`config.mk`:
```
export PLATFORM = asap7
export DESIGN_NAME = ex_control_unit
export DESIGN_NICKNAME = d
export VERILOG_FILES = /design/src/rtl/rv_ctrl_pkg.sv /design/src/rtl/alu_decoder.sv /design/src/rtl/ex_control_unit.sv
export SDC_FILE = /design/constraint.sdc
export NUM_CORES = 1
export LEC_CHECK = 0
export BUFFER_PORTS_ARGS = -buffer_cell BUFx2_ASAP7_75t_R
export CORE_AREA = 2 2 6.1 6.3
export CORNER = BC
export DETAILED_ROUTE_END_ITERATION = 10
export DIE_AREA = 0 0 8.1 8.3
export GPL_TIMING_DRIVEN = 0
export HOLD_SLACK_MARGIN = 8.0
export PLACE_DENSITY = 0.52
export SYNTH_ARGS = -nofsm -noshare
export SYNTH_HDL_FRONTEND = slang
export SYNTH_SLANG_ARGS = --single-unit
```
`constraint.sdc`:
```
# times in ps, capacitances in fF
create_clock -name clk -period 235 [get_ports clk]
set_clock_uncertainty 10 [all_clocks]
set_input_delay 35.25 -clock clk [delete_from_list [all_inputs] [get_ports clk]]
set_output_delay 35.25 -clock clk [all_outputs]
set_load 10 [all_outputs]
```
`src/rtl/rv_ctrl_pkg.sv`:
```
// Shared control constants for the RV32IM core: opcodes, ALU and MU operation
// codes, and result-mux indices.
package rv_ctrl_pkg;

    localparam logic [6:0] OP     = 7'b0110011;
    localparam logic [6:0] OP_IMM = 7'b0010011;
    localparam logic [6:0] BRANCH = 7'b1100011;
    localparam logic [6:0] LOAD   = 7'b0000011;
    localparam logic [6:0] STORE  = 7'b0100011;
    localparam logic [6:0] JAL    = 7'b1101111;
    localparam logic [6:0] JALR   = 7'b1100111;
    localparam logic [6:0] LUI    = 7'b0110111;
    localparam logic [6:0] AUIPC  = 7'b0010111;

    localparam logic [3:0] ALU_ADD  = 4'b0000;
    localparam logic [3:0] ALU_SUB  = 4'b1000;
    localparam logic [3:0] ALU_SLL  = 4'b0001;
    localparam logic [3:0] ALU_SLT  = 4'b0010;
    localparam logic [3:0] ALU_SLTU = 4'b0011;
    localparam logic [3:0] ALU_XOR  = 4'b0100;
    localparam logic [3:0] ALU_SRL  = 4'b0101;
    localparam logic [3:0] ALU_SRA  = 4'b1101;
    localparam logic [3:0] ALU_OR   = 4'b0110;
    localparam logic [3:0] ALU_AND  = 4'b0111;

    localparam logic [1:0] MU_MUL    = 2'b00;
    localparam logic [1:0] MU_MULH   = 2'b01;
    localparam logic [1:0] MU_MULHSU = 2'b10;
    localparam logic [1:0] MU_MULHU  = 2'b11;

    localparam int RES_ALU = 0;
    localparam int RES_MU  = 1;

    // Multiply group of the M extension; divides (func3[2]=1) are excluded.
    function automatic logic is_mul_op(input logic [6:0] opcode,
                                       input logic [2:0] func3,
                                       input logic [1:0] func7b50);
        return (opcode == OP) && (func7b50 == 2'b01) && !func3[2];
    endfunction

endpackage

```
`src/rtl/alu_decoder.sv`:
```
// Combinational ALU operation decode from opcode, func3 and func7 bits 5/0.
import rv_ctrl_pkg::*;

module alu_decoder (
    input  logic [6:0] opcode,
    input  logic [2:0] func3,
    input  logic [1:0] func7b50,
    output logic [3:0] aluctl
);

    always_comb begin
        // NOTE: default first so every path assigns aluctl and no latch is inferred.
        aluctl = ALU_ADD;
        case (opcode)
            OP: begin
                // func7b50 == 01 is the M extension; the ALU only forms an address-free ADD.
                if (func7b50 != 2'b01) begin
                    if (func3 == 3'b000 || func3 == 3'b101)
                        aluctl = {func7b50[1], func3};
                    else
                        aluctl = {1'b0, func3};
                end
            end
            OP_IMM: begin
                // bit30 is immediate data for ADDI, so only shifts honour it.
                if (func3 == 3'b101)
                    aluctl = {func7b50[1], func3};
                else
                    aluctl = {1'b0, func3};
            end
            BRANCH: begin
                case (func3[2:1])
                    2'b00:   aluctl = ALU_SUB;
                    2'b10:   aluctl = ALU_SLT;
                    2'b11:   aluctl = ALU_SLTU;
                    default: aluctl = ALU_ADD;
                endcase
            end
            default: aluctl = ALU_ADD;
        endcase
    end

endmodule

```
`src/rtl/ex_control_unit.sv`:
```
// Execute-stage control decoder: ALU select, MU select with a one-cycle start
// pulse, and the ALU/MU result-mux select.
import rv_ctrl_pkg::*;

module ex_control_unit #(
    parameter int ifuresctl_N = 2
) (
    input  logic                           clk,
    input  logic                           rst,
    input  logic [6:0]                     opcode,
    input  logic [2:0]                     func3,
    input  logic [1:0]                     func7b50,
    output logic [3:0]                     aluctl,
    output logic [1:0]                     mulctl,
    output logic                           mulstart,
    output logic [$clog2(ifuresctl_N)-1:0] ifuresctl
);

    localparam int RES_W = $clog2(ifuresctl_N);

    logic is_mul;
    logic mul_seen;

    assign is_mul = is_mul_op(opcode, func3, func7b50);

    alu_decoder u_alu_decoder (
        .opcode   (opcode),
        .func3    (func3),
        .func7b50 (func7b50),
        .aluctl   (aluctl)
    );

    // NOTE: state registers use non-blocking assignments so every flop samples pre-edge values.
    always_ff @(posedge clk) begin
        if (rst)
            mul_seen <= 1'b0;
        else
            mul_seen <= is_mul;
    end

    // Mealy edge detect: fires on the first cycle the multiply decode appears.
    assign mulstart  = is_mul & ~mul_seen & ~rst;
    assign mulctl    = is_mul ? func3[1:0] : MU_MUL;
    assign ifuresctl = is_mul ? RES_W'(RES_MU) : RES_W'(RES_ALU);

endmodule

```
Yosys cells after proc, flatten, opt, wreduce, memory -nomap -nowiden
Cells that the tools add are included.

storage, ports and cells
  RAM bits = 0
  ROM bits = 0
  memories kept = 0
  word-level logic and storage cells = 26
  register bits = 1
  latch bits = 0

cells by class
  equal/unequal tests = 8
  magnitude comparators = 0
  $mul = 0
  multiplexer cells = 7
  reduce and logical (&&, ||, !) cells = 6
  shift operators = 0
  add/sub/neg operators = 0
  div/mod/pow operators = 0
  bitwise operators = 4

operators by type and width
  kind                  count
  $pmux W4 S3           2
  $mux W4               3
  $eq A7 B5 Y1 const B  1
  $eq A7 B6 Y1 const B  1
  $eq A7 B7 Y1 const B  1
  $eq A2 B2 Y1 const B  2
  $eq A3 B3 Y1 const B  1
  $logic_not A3 Y1      1
  $and A1 B1 Y1         2
  $eq A2 B1 Y1 const B  1
  $logic_and A1 B1 Y1   2
  $logic_not A2 Y1      1
  $mux W2               1
  $ne A2 B1 Y1 const B  1
  $not A1 Y1            2
  $logic_not A1 Y1      1
  $logic_or A1 B1 Y1    1
  $mux W1               1

Longest topological paths before layout
Gate-level depths: netlist of run 1.

  depth in word-level cells = 5
  gate-level depth with buffers = 5
  depth with buffers taken out = 4

Hierarchy
From an unflattened synthesis of run 1, not the netlist that was laid out.

second synthesis, totals
  cell total of the unflattened synthesis = 35
  area total of the unflattened synthesis = 3.368 sq um

by module, submodules not included
  module           area an instance (sq um)  cells an instance  instances
  alu_decoder      1.954                     22                 1
  ex_control_unit  1.414                     13                 1

Least setup slack after synthesis of run 1
Ideal clock, no wire load.

  kind = input -> output
  start = in opcode[2]
  end = out mulstart
  buffers on the path = 1
  data required time = 189.8 ps
  arrival = 149.0 ps
  stages = 5
  setup slack = 40.8 ps
  cells stage by stage = INVx1 AND4x2 AND4x1 BUFx6f AND3x2

on the way
  word-level cells in the longest chain between the ends = 5

ends and longest elaborated chain
  element                           RTL line               text
  start, declared                   ex_control_unit.sv:10  input logic [6:0] opcode,
  $eq A7 B6 Y1                      rv_ctrl_pkg.sv:38      return (opcode == OP) && (func7b50 == 2'b01) && !func3[2];
  $logic_and A1 B1 Y1 (2 in a row)  rv_ctrl_pkg.sv:38
  $and A1 B1 Y1 (2 in a row)        ex_control_unit.sv:42  assign mulstart = is_mul & ~mul_seen & ~rst;
  end, declared                     ex_control_unit.sv:15  output logic mulstart,

Every way passes these cells.

Final worst setup path of run 1
Ends and elaborated chain as after synthesis.

==> results of run 1 <==
==> cells by family after synthesis <==
| family | count (synthesis) | share of synthesized area (%) |
|---|---|---|
| AOI/OAI and AO/OA | 5 | 20.6 |
| DFF | 1 | 10.6 |
| buffers and inverters | 11 | 21.7 |
| and+or+nand+nor | 13 | 47.1 |
==> synth_stat cells (all sizes together) <==
cell type and count:
INV 10, AND2 4, AND4 4, AND3 2, AND5 2, AO21 1
AO22 1, AO32 1, BUF 1, DFFHQN 1, OA211 1, OAI21 1
OR3 1
==> power by group <==
part / internal [W] / switching, W
sequential: 0.00000663 / 0.000000000984
clock: 0 / 0
combinational: 0.00000569 / 0.00000600
==> worst max-delay path, stage by stage <==
cell and delay [ps]:
BUFx2 11, INVx1 5, AND4x2 31, AND4x1 26, BUFx6f 14, AND3x2 20
BUFx2 25
==> routing by layer <==
layer | GRT usage (%) | vias to the layer above | share of wire (%)
M5 | 1.37 | 0 | 16
M3 | 2.92 | 22 | 36
M1 | - | 147 | -
M7 | 0 | - | 0
M4 | 0.840 | 13 | 11
M6 | 0 | 0 | 0
M2 | 3.30 | 142 | 36
==> through the flow <==
stage | hold WS (ps) | setup slack (ps) | util (%) | total power (W)
after floorplan | 33.7 | 40.8 | - | 0.0000112
after global placement | 46.0 | 20.9 | 31.9 | 0.0000183
after detailed placement | 45.9 | 20.7 | 31.9 | 0.0000184
after CTS | 45.9 | 20.6 | 31.9 | 0.0000184
after global routing | 47.4 | 18.0 | 31.9 | 0.0000189
final | 45.8 | 21.3 | 31.9 | 0.0000183
==> layout by cell type (no fill, tap or decap) <==
cell,count
AND2x2,4
OA211x2,1
BUFx6f,1
INVx2,1
AND3x2,1
OAI21x1,1
AND3x1,1
AND4x1,2
AO21x1,1
INVx1,9
BUFx2,21
AND5x1,2
AO32x1,1
DFFHQNx1,1
AO22x1,1
OR3x1,1
AND4x2,2
==> layout make-up <==
type                    count  share of cell area, %
repair buffers             21                   29.7
plain buffers               1                   2.82
well taps                  30                   16.9
flip-flops and latches      1                   5.65
multi-input cells          18                   36.2
inverters                  10                   8.76
==> final timing paths <==
kind / startpoint / end / slack [ps] / cells after the start
worst max-delay path: opcode[2] / mulstart / 21 / 7
worst min-delay path: rst / mul_seen$_SDFF_PP0_ / 46 / 3
==> flow_summary_export.csv, run 1 <==
group,metric,value,unit
placed_design,gp_congestion,0.465,
detailed_routing,vias,324,
yosys,netlist_top_cells_area,"INVx1 14%, AND2x2 13%, DFFHQNx1 11%, AND4x2 8.5%, AND5x1 8.5%",
timing,finalHoldViolCount,0,
critical_path,path_max_fanout,5,
power_and_ir_drop,ir_drop,0.000798,V
timing,slew_violations,0,
timing,fin_tns_setup,0,ps
run_status,outcome,"complete, no violations",
yosys,synth_top_area_cell,"INVx1",
detailed_routing,drtAntennaViolNets,0,
global_route,overflow,0,
timing,rsz0062_at_grt,"false",
clocking,postCtsSetupBuffers,0,
placed_design,hpwlAfterDp,98.2,um
placed_design,numPortBuffers,21,
die,coreArea,16.2,um^2
critical_path,critPathKind,"primary input to primary output",
critical_path,cp-end-kind,"primary output",
timing,tightest_slew,35.7,ps
die,die_h,8.30,um
yosys,netlist_instances,30,
yosys,yosysWarnings,1,
clocking,clk_pin_slew,0.2,ps
global_route,grt_pass1_wl,152,um
detailed_routing,via_per_inst,4.00,
yosys,ys_types,16,
final_layout,antennaDiodeCount,0,
detailed_routing,wl,100,um
detailed_routing,drt_iter0_drc,1,
placed_design,postPlaceCellArea,5.16,um^2
detailed_routing,drc,0,
power_and_ir_drop,p_leak,2.95,nW
flow_run,cap_violations,0,
final_layout,top_regs,"mul_seen: 1 flops",
final_layout,fin_cells,81,
final_layout,seq_area,0.292,um^2
final_layout,drive_gt1_share,60.8,%
die,die_w,8.10,um
global_route,grt_pass1_vias,305,
final_layout,num-fill-cells,98,
die,fp-row-count,15,
timing,fmax,4680,MHz
global_route,grt_use_total,1.70,%
global_route,grt_max_degree,6,
detailed_routing,wire_per_inst,1.23,um
yosys,synth_nets,44,
timing,min_period,214,ps
timing,finalCritPeriodShare,90.9,%
clocking,ctsResizeCount,0,
yosys,synth_seq_cells,1,
yosys,ys_seq_area_share,10.6,%
clocking,cts_hold_buf,0,
detailed_routing,firstDrtPassIters,2,
yosys,yosysTopAreaCellShare,14.3,%
final_layout,post-route-cell-area,5.16,um^2
critical_path,startpoint_type,"primary input",
final_layout,largest_register_ff_count,1,
final_layout,area_delta_synth_final,87.3,%
detailed_routing,dr_wl_m3,36,um
detailed_routing,wl_m4,11,um
timing,max-slew-margin-rel,88.9,%
yosys,syn_avg_cell_area,0.0919,um^2
min_path,worst_hold_path_type,"primary input to flop",
detailed_routing,wl_m2,36,um
final_layout,finalNetCount,67,
die,die_area,67.2,um^2
die,initial_core_util,17.0,%
critical_path,worstPathArrival,168,ps
final_layout,multi_input_area,1.87,um^2
yosys,syn_area,2.76,um^2
placed_design,place_inst,81,
power_and_ir_drop,power.density,3550,nW/um^2
die,io_pins,22,
critical_path,crit_required,190,ps
timing,setup_violations,0,
final_layout,regMostFlops,"mul_seen",
No activity file was read; power rests on OpenSTA's default activity.
==> run 2: changes to the inputs <==
--- a/config.mk
+++ b/config.mk
@@ -13,6 +13,7 @@
 export GPL_TIMING_DRIVEN = 0
 export HOLD_SLACK_MARGIN = 8.0
 export PLACE_DENSITY = 0.52
+export RECOVER_POWER = 25
 export SYNTH_ARGS = -nofsm -noshare
 export SYNTH_HDL_FRONTEND = slang
 export SYNTH_SLANG_ARGS = --single-unit
==> flow_summary_export.csv, run 2 (synthesis gave the netlist of run 1 again) <==
group,metric,value,unit
run_status,outcome,"complete, no violations",
flow_run,cap_violations,0,
critical_path,worstPathArrival,174,ps
clocking,cts_hold_buf,0,
placed_design,postPlaceCellArea,5.16,um^2
critical_path,startpoint_type,"primary input",
die,die_w,8.10,um
global_route,grt_use_total,1.70,%
timing,fmax,4560,MHz
final_layout,utilization,31.5,%
die,die_area,67.2,um^2
detailed_routing,vias,346,
die,die_h,8.30,um
detailed_routing,wl,104,um
critical_path,critPathKind,"primary input to primary output",
detailed_routing,drt_iter0_drc,0,
critical_path,cp-end-kind,"primary output",
final_layout,finalNetCount,67,
final_layout,antennaDiodeCount,0,
final_layout,mostFrequentLayoutCells,"21 x BUFx2, 9 x INVx1, 4 x AND2x2",
final_layout,largest_register_ff_count,1,
placed_design,gp_congestion,0.465,
die,io_pins,22,
power_and_ir_drop,power.density,3590,nW/um^2
die,fp-row-count,15,
final_layout,final_common_cell,"BUFx2",
final_layout,fin_cells,81,
die,initial_core_util,17.0,%
placed_design,numPortBuffers,21,
detailed_routing,firstDrtPassIters,1,
timing,setup_violations,0,
global_route,grt_pass1_vias,305,
final_layout,drive_gt1_share,58.8,%
timing,tightest_slew,35.8,ps
global_route,grt_pass1_wl,152,um
detailed_routing,wire_per_inst,1.28,um
power_and_ir_drop,ir_drop,0.000798,V
global_route,overflow,0,
timing,rsz0062_at_grt,"false",
placed_design,hpwlAfterDp,98.2,um
detailed_routing,via_per_inst,4.27,
timing,fin_tns_setup,0,ps
clocking,postCtsSetupBuffers,0,
die,coreArea,16.2,um^2
final_layout,post-route-cell-area,5.10,um^2
detailed_routing,drc,0,
critical_path,path_max_fanout,5,
timing,finalCritPeriodShare,93.3,%
timing,slew_violations,0,
timing,min_period,219,ps
global_route,grt_max_degree,6,
critical_path,crit_required,190,ps
clocking,ctsResizeCount,0,
timing,max-slew-margin-rel,88.8,%
final_layout,top_regs,"mul_seen: 1 flops",
detailed_routing,drtAntennaViolNets,0,
clocking,clk_pin_slew,0.2,ps
timing,finalHoldViolCount,0,
power_and_ir_drop,p_leak,2.83,nW
min_path,worst_hold_path_type,"primary input to flop",
placed_design,place_inst,81,
final_layout,area_delta_synth_final,85.2,%
final_layout,regMostFlops,"mul_seen",
## run 2: cell count changes in the layout (fill, tap and decap cells not counted)
cell,before,now
AND4x1,2,3
AND4x2,2,1
BUFx4,0,1
BUFx6f,1,0
## run 2: worst max-delay path, cell delays in order
cell and delay (ps):
BUFx2 11, INVx1 5, AND4x1 31, AND4x1 24, BUFx4 20, AND3x2 20, BUFx2 25
## run 2: final cells by class
type	count	area, um^2
buffer	1	0.102
fill	99	11.1
inverter	10	0.452
multi-input combinational	18	1.85
sequential	1	0.292
tap	30	0.875
timing repair buffer	21	1.53
## run 2: routing by layer
| metal | wire length (um) | share of wire (%) | vias up | track usage, % |
|---|---|---|---|---|
| M1 | - | - | 148 | - |
| M2 | 38 | 37 | 159 | 3.30 |
| M3 | 38 | 37 | 26 | 2.92 |
| M4 | 11 | 11 | 13 | 0.840 |
| M5 | 15 | 14 | 0 | 1.37 |
| M6 | 0 | 0 | 0 | 0 |
| M7 | 0 | 0 | - | 0 |
## run 2: path summary, 6_finish.rpt
check	startpoint	to	slack [ps]	cells after the start
hold / removal	rst	mul_seen$_SDFF_PP0_	46	3
setup / recovery	opcode[2]	mulstart	16	7
## run 2: metrics by stage
stage	setup slack, ps	total power [W]	hold slack, ps
after floorplan	40.8	0.0000112	33.7
after global placement	20.9	0.0000183	46.0
after detailed placement	20.7	0.0000184	45.9
after CTS	20.6	0.0000184	45.9
after global routing	12.4	0.0000189	47.4
final	15.7	0.0000183	45.8
## run 2: report_power, final
part	internal (W)	leakage, nW	switching, W	total, W
combinational	0.00000563	2.67	0.00000604	0.0000117
clock	0	0	0	0
sequential	0.00000663	0.165	0.000000000985	0.00000663
==> run 3: changes to the inputs <==
--- a/config.mk
+++ b/config.mk
@@ -5,14 +5,17 @@
 export SDC_FILE = /design/constraint.sdc
 export NUM_CORES = 1
 export LEC_CHECK = 0
+export ABC_AREA = 1
 export BUFFER_PORTS_ARGS = -buffer_cell BUFx2_ASAP7_75t_R
+export CELL_PAD_IN_SITES_DETAIL_PLACEMENT = 0
+export CELL_PAD_IN_SITES_GLOBAL_PLACEMENT = 1
 export CORE_AREA = 2 2 6.1 6.3
 export CORNER = BC
 export DETAILED_ROUTE_END_ITERATION = 10
 export DIE_AREA = 0 0 8.1 8.3
 export GPL_TIMING_DRIVEN = 0
 export HOLD_SLACK_MARGIN = 8.0
-export PLACE_DENSITY = 0.52
+export PLACE_DENSITY = 0.75
 export RECOVER_POWER = 25
 export SYNTH_ARGS = -nofsm -noshare
 export SYNTH_HDL_FRONTEND = slang
==> flow_summary_export.csv, run 3 <==
group,metric,value,unit
die,initial_core_util,23.0,%
final_layout,area_delta_synth_final,63.1,%
final_layout,final_common_cell,"BUFx2",
timing,tightest_slew,49.7,ps
die,die_area,67.2,um^2
yosys,synth_top_area_cell,"NOR2x1",
clocking,ctsResizeCount,0,
critical_path,cpMaxStageDelayCell,"NOR2x1",
critical_path,cp-end-kind,"primary output",
detailed_routing,wl,108,um
global_route,grt_max_degree,8,
flow_run,cap_violations,0,
critical_path,cp.depth,7,
yosys,synth_common_cells,"6 x INVx1, 4 x NOR2x1, 3 x AND3x1, 3 x OAI21x1",
yosys,syn_area,3.72,um^2
final_layout,drive_gt1_share,54.5,%
final_layout,regMostFlops,"mul_seen",
detailed_routing,firstDrtPassIters,2,
placed_design,numPortBuffers,21,
final_layout,antennaDiodeCount,0,
placed_design,gp_congestion,0.504,
power_and_ir_drop,total_power,0.0000226,W
die,fp-row-count,15,
placed_design,pre_cts_ws,38.4,ps
detailed_routing,via_per_inst,4.09,
die,coreArea,16.2,um^2
detailed_routing,drtAntennaViolNets,0,
yosys,synth_nets,48,
yosys,netlist_top_cells_area,"NOR2x1 9.4%, OAI21x1 9.4%, NAND3x1 8.6%, NOR3x1 8.6%, DFFHQNx1 7.8%",
power_and_ir_drop,p_leak,3.33,nW
yosys,synth.most_common_cell,"INVx1",
timing,finalHoldViolCount,0,
run_status,outcome,"complete, no violations",
detailed_routing,drc,0,
yosys,ys_types,17,
placed_design,hpwlAfterDp,104,um
yosys,syn_avg_cell_area,0.109,um^2
die,die_h,8.30,um
die,io_pins,22,
final_layout,mostFrequentLayoutCells,"21 x BUFx2, 6 x INVx1, 5 x NOR2x1",
timing,max-slew-margin-rel,84.5,%
timing,setup_violations,0,
global_route,overflow,0,
detailed_routing,wire_per_inst,1.27,um
timing,min_period,208,ps
final_layout,top_regs,"mul_seen: 1 flops",
timing,rsz0062_at_grt,"false",
timing,fin_tns_setup,0,ps
yosys,async_flop_share,0,%
min_path,hold_path_depth,3,
critical_path,max_stage_delay,28,ps
critical_path,worstPathArrival,162,ps
yosys,synth_seq_cells,1,
clocking,clk_pin_slew,0.2,ps
min_path,worst_hold_path_type,"primary input to flop",
timing,finalCritPeriodShare,88.4,%
critical_path,cp_num_buf_inv,2,
timing,slew_violations,0,
yosys,ys_seq_area_share,7.84,%
critical_path,crit_required,190,ps
power_and_ir_drop,ir_drop,0.000631,V
power_and_ir_drop,power.density,3730,nW/um^2
clocking,postCtsSetupBuffers,0,
clocking,cts_hold_buf,0,
detailed_routing,vias,348,
critical_path,crit_chain,"BUFx2 > AND2x4 > NAND2x2 > NOR2x1 > NAND2x2 > OAI22x1 > BUFx2",
global_route,grt_pass1_vias,363,
timing,setup_ws,27.3,ps
yosys,yosysWarnings,1,
critical_path,startpoint_type,"primary input",
final_layout,finalNetCount,71,
critical_path,path_max_fanout,7,
detailed_routing,drt_iter0_drc,20,
global_route,grt_pass1_wl,172,um
timing,fmax,4810,MHz
global_route,grt_use_total,1.91,%
yosys,netlist_instances,34,
yosys,yosysTopAreaCellShare,9.41,%
yosys,synth-main-ff-cell,"DFFHQNx1",
final_layout,largest_register_ff_count,1,
critical_path,critPathKind,"primary input to primary output",
die,die_w,8.10,um
critical_path,worst_path_dominant_cell_family,"simple AND/OR/NAND/NOR gates",
-- run 3: changes by cell type after synthesis, sizes merged, moves of 2 or more --
cell   previous run  this run
NOR3              0         2
AND5              2         0
NOR2              0         6
OAI21             1         3
NAND3             0         2
NAND2             0         3
AND4              4         1
INV              10         6
-- run 3: final timing paths --
check	from	end
worst min-delay path	rst	mul_seen$_SDFF_PP0_
worst max-delay path	opcode[1]	aluctl[0]
-- run 3: logic make-up after synthesis --
family,Yosys count,share of synthesized area (%)
and+or+nand+nor,21,65.9
buffers and inverters,6,7.06
AOI/OAI and AO/OA,6,19.2
DFF,1,7.84
-- run 3: through the flow --
step	hold slack, ps	std cells	area (um^2)	utilization, %
3_5_place_dp	43.3	85	6.12	37.8
6_report	43.2	85	6.07	37.5
4_1_cts	43.3	85	6.12	37.8
2_1_floorplan	30.9	34	3.72	-
3_3_place_gp	43.4	85	6.12	37.8
5_1_grt	44.1	85	6.07	37.5
-- run 3: power breakdown --
part             switching, W  internal, W
Combinational      0.00000895   0.00000704
Sequential     0.000000000917   0.00000663
Clock                       0            0
Total              0.00000895    0.0000137
-- run 3: layout make-up --
type | instances | area (um^2)
repair buffers | 21 | 1.53
multi-input cells | 27 | 3.11
well taps | 30 | 0.875
inverters | 6 | 0.262
fillers | 98 | 10.1
flip-flops and latches | 1 | 0.292
-- run 3: metal layers --
metal	vias to the layer above	routed length, um	global-route usage (%)
M4	7	28	2.64
M6	0	0	0
M2	161	39	3.56
M1	154	-	-
M3	26	32	2.83
M5	0	8	0.560
M7	-	0	0
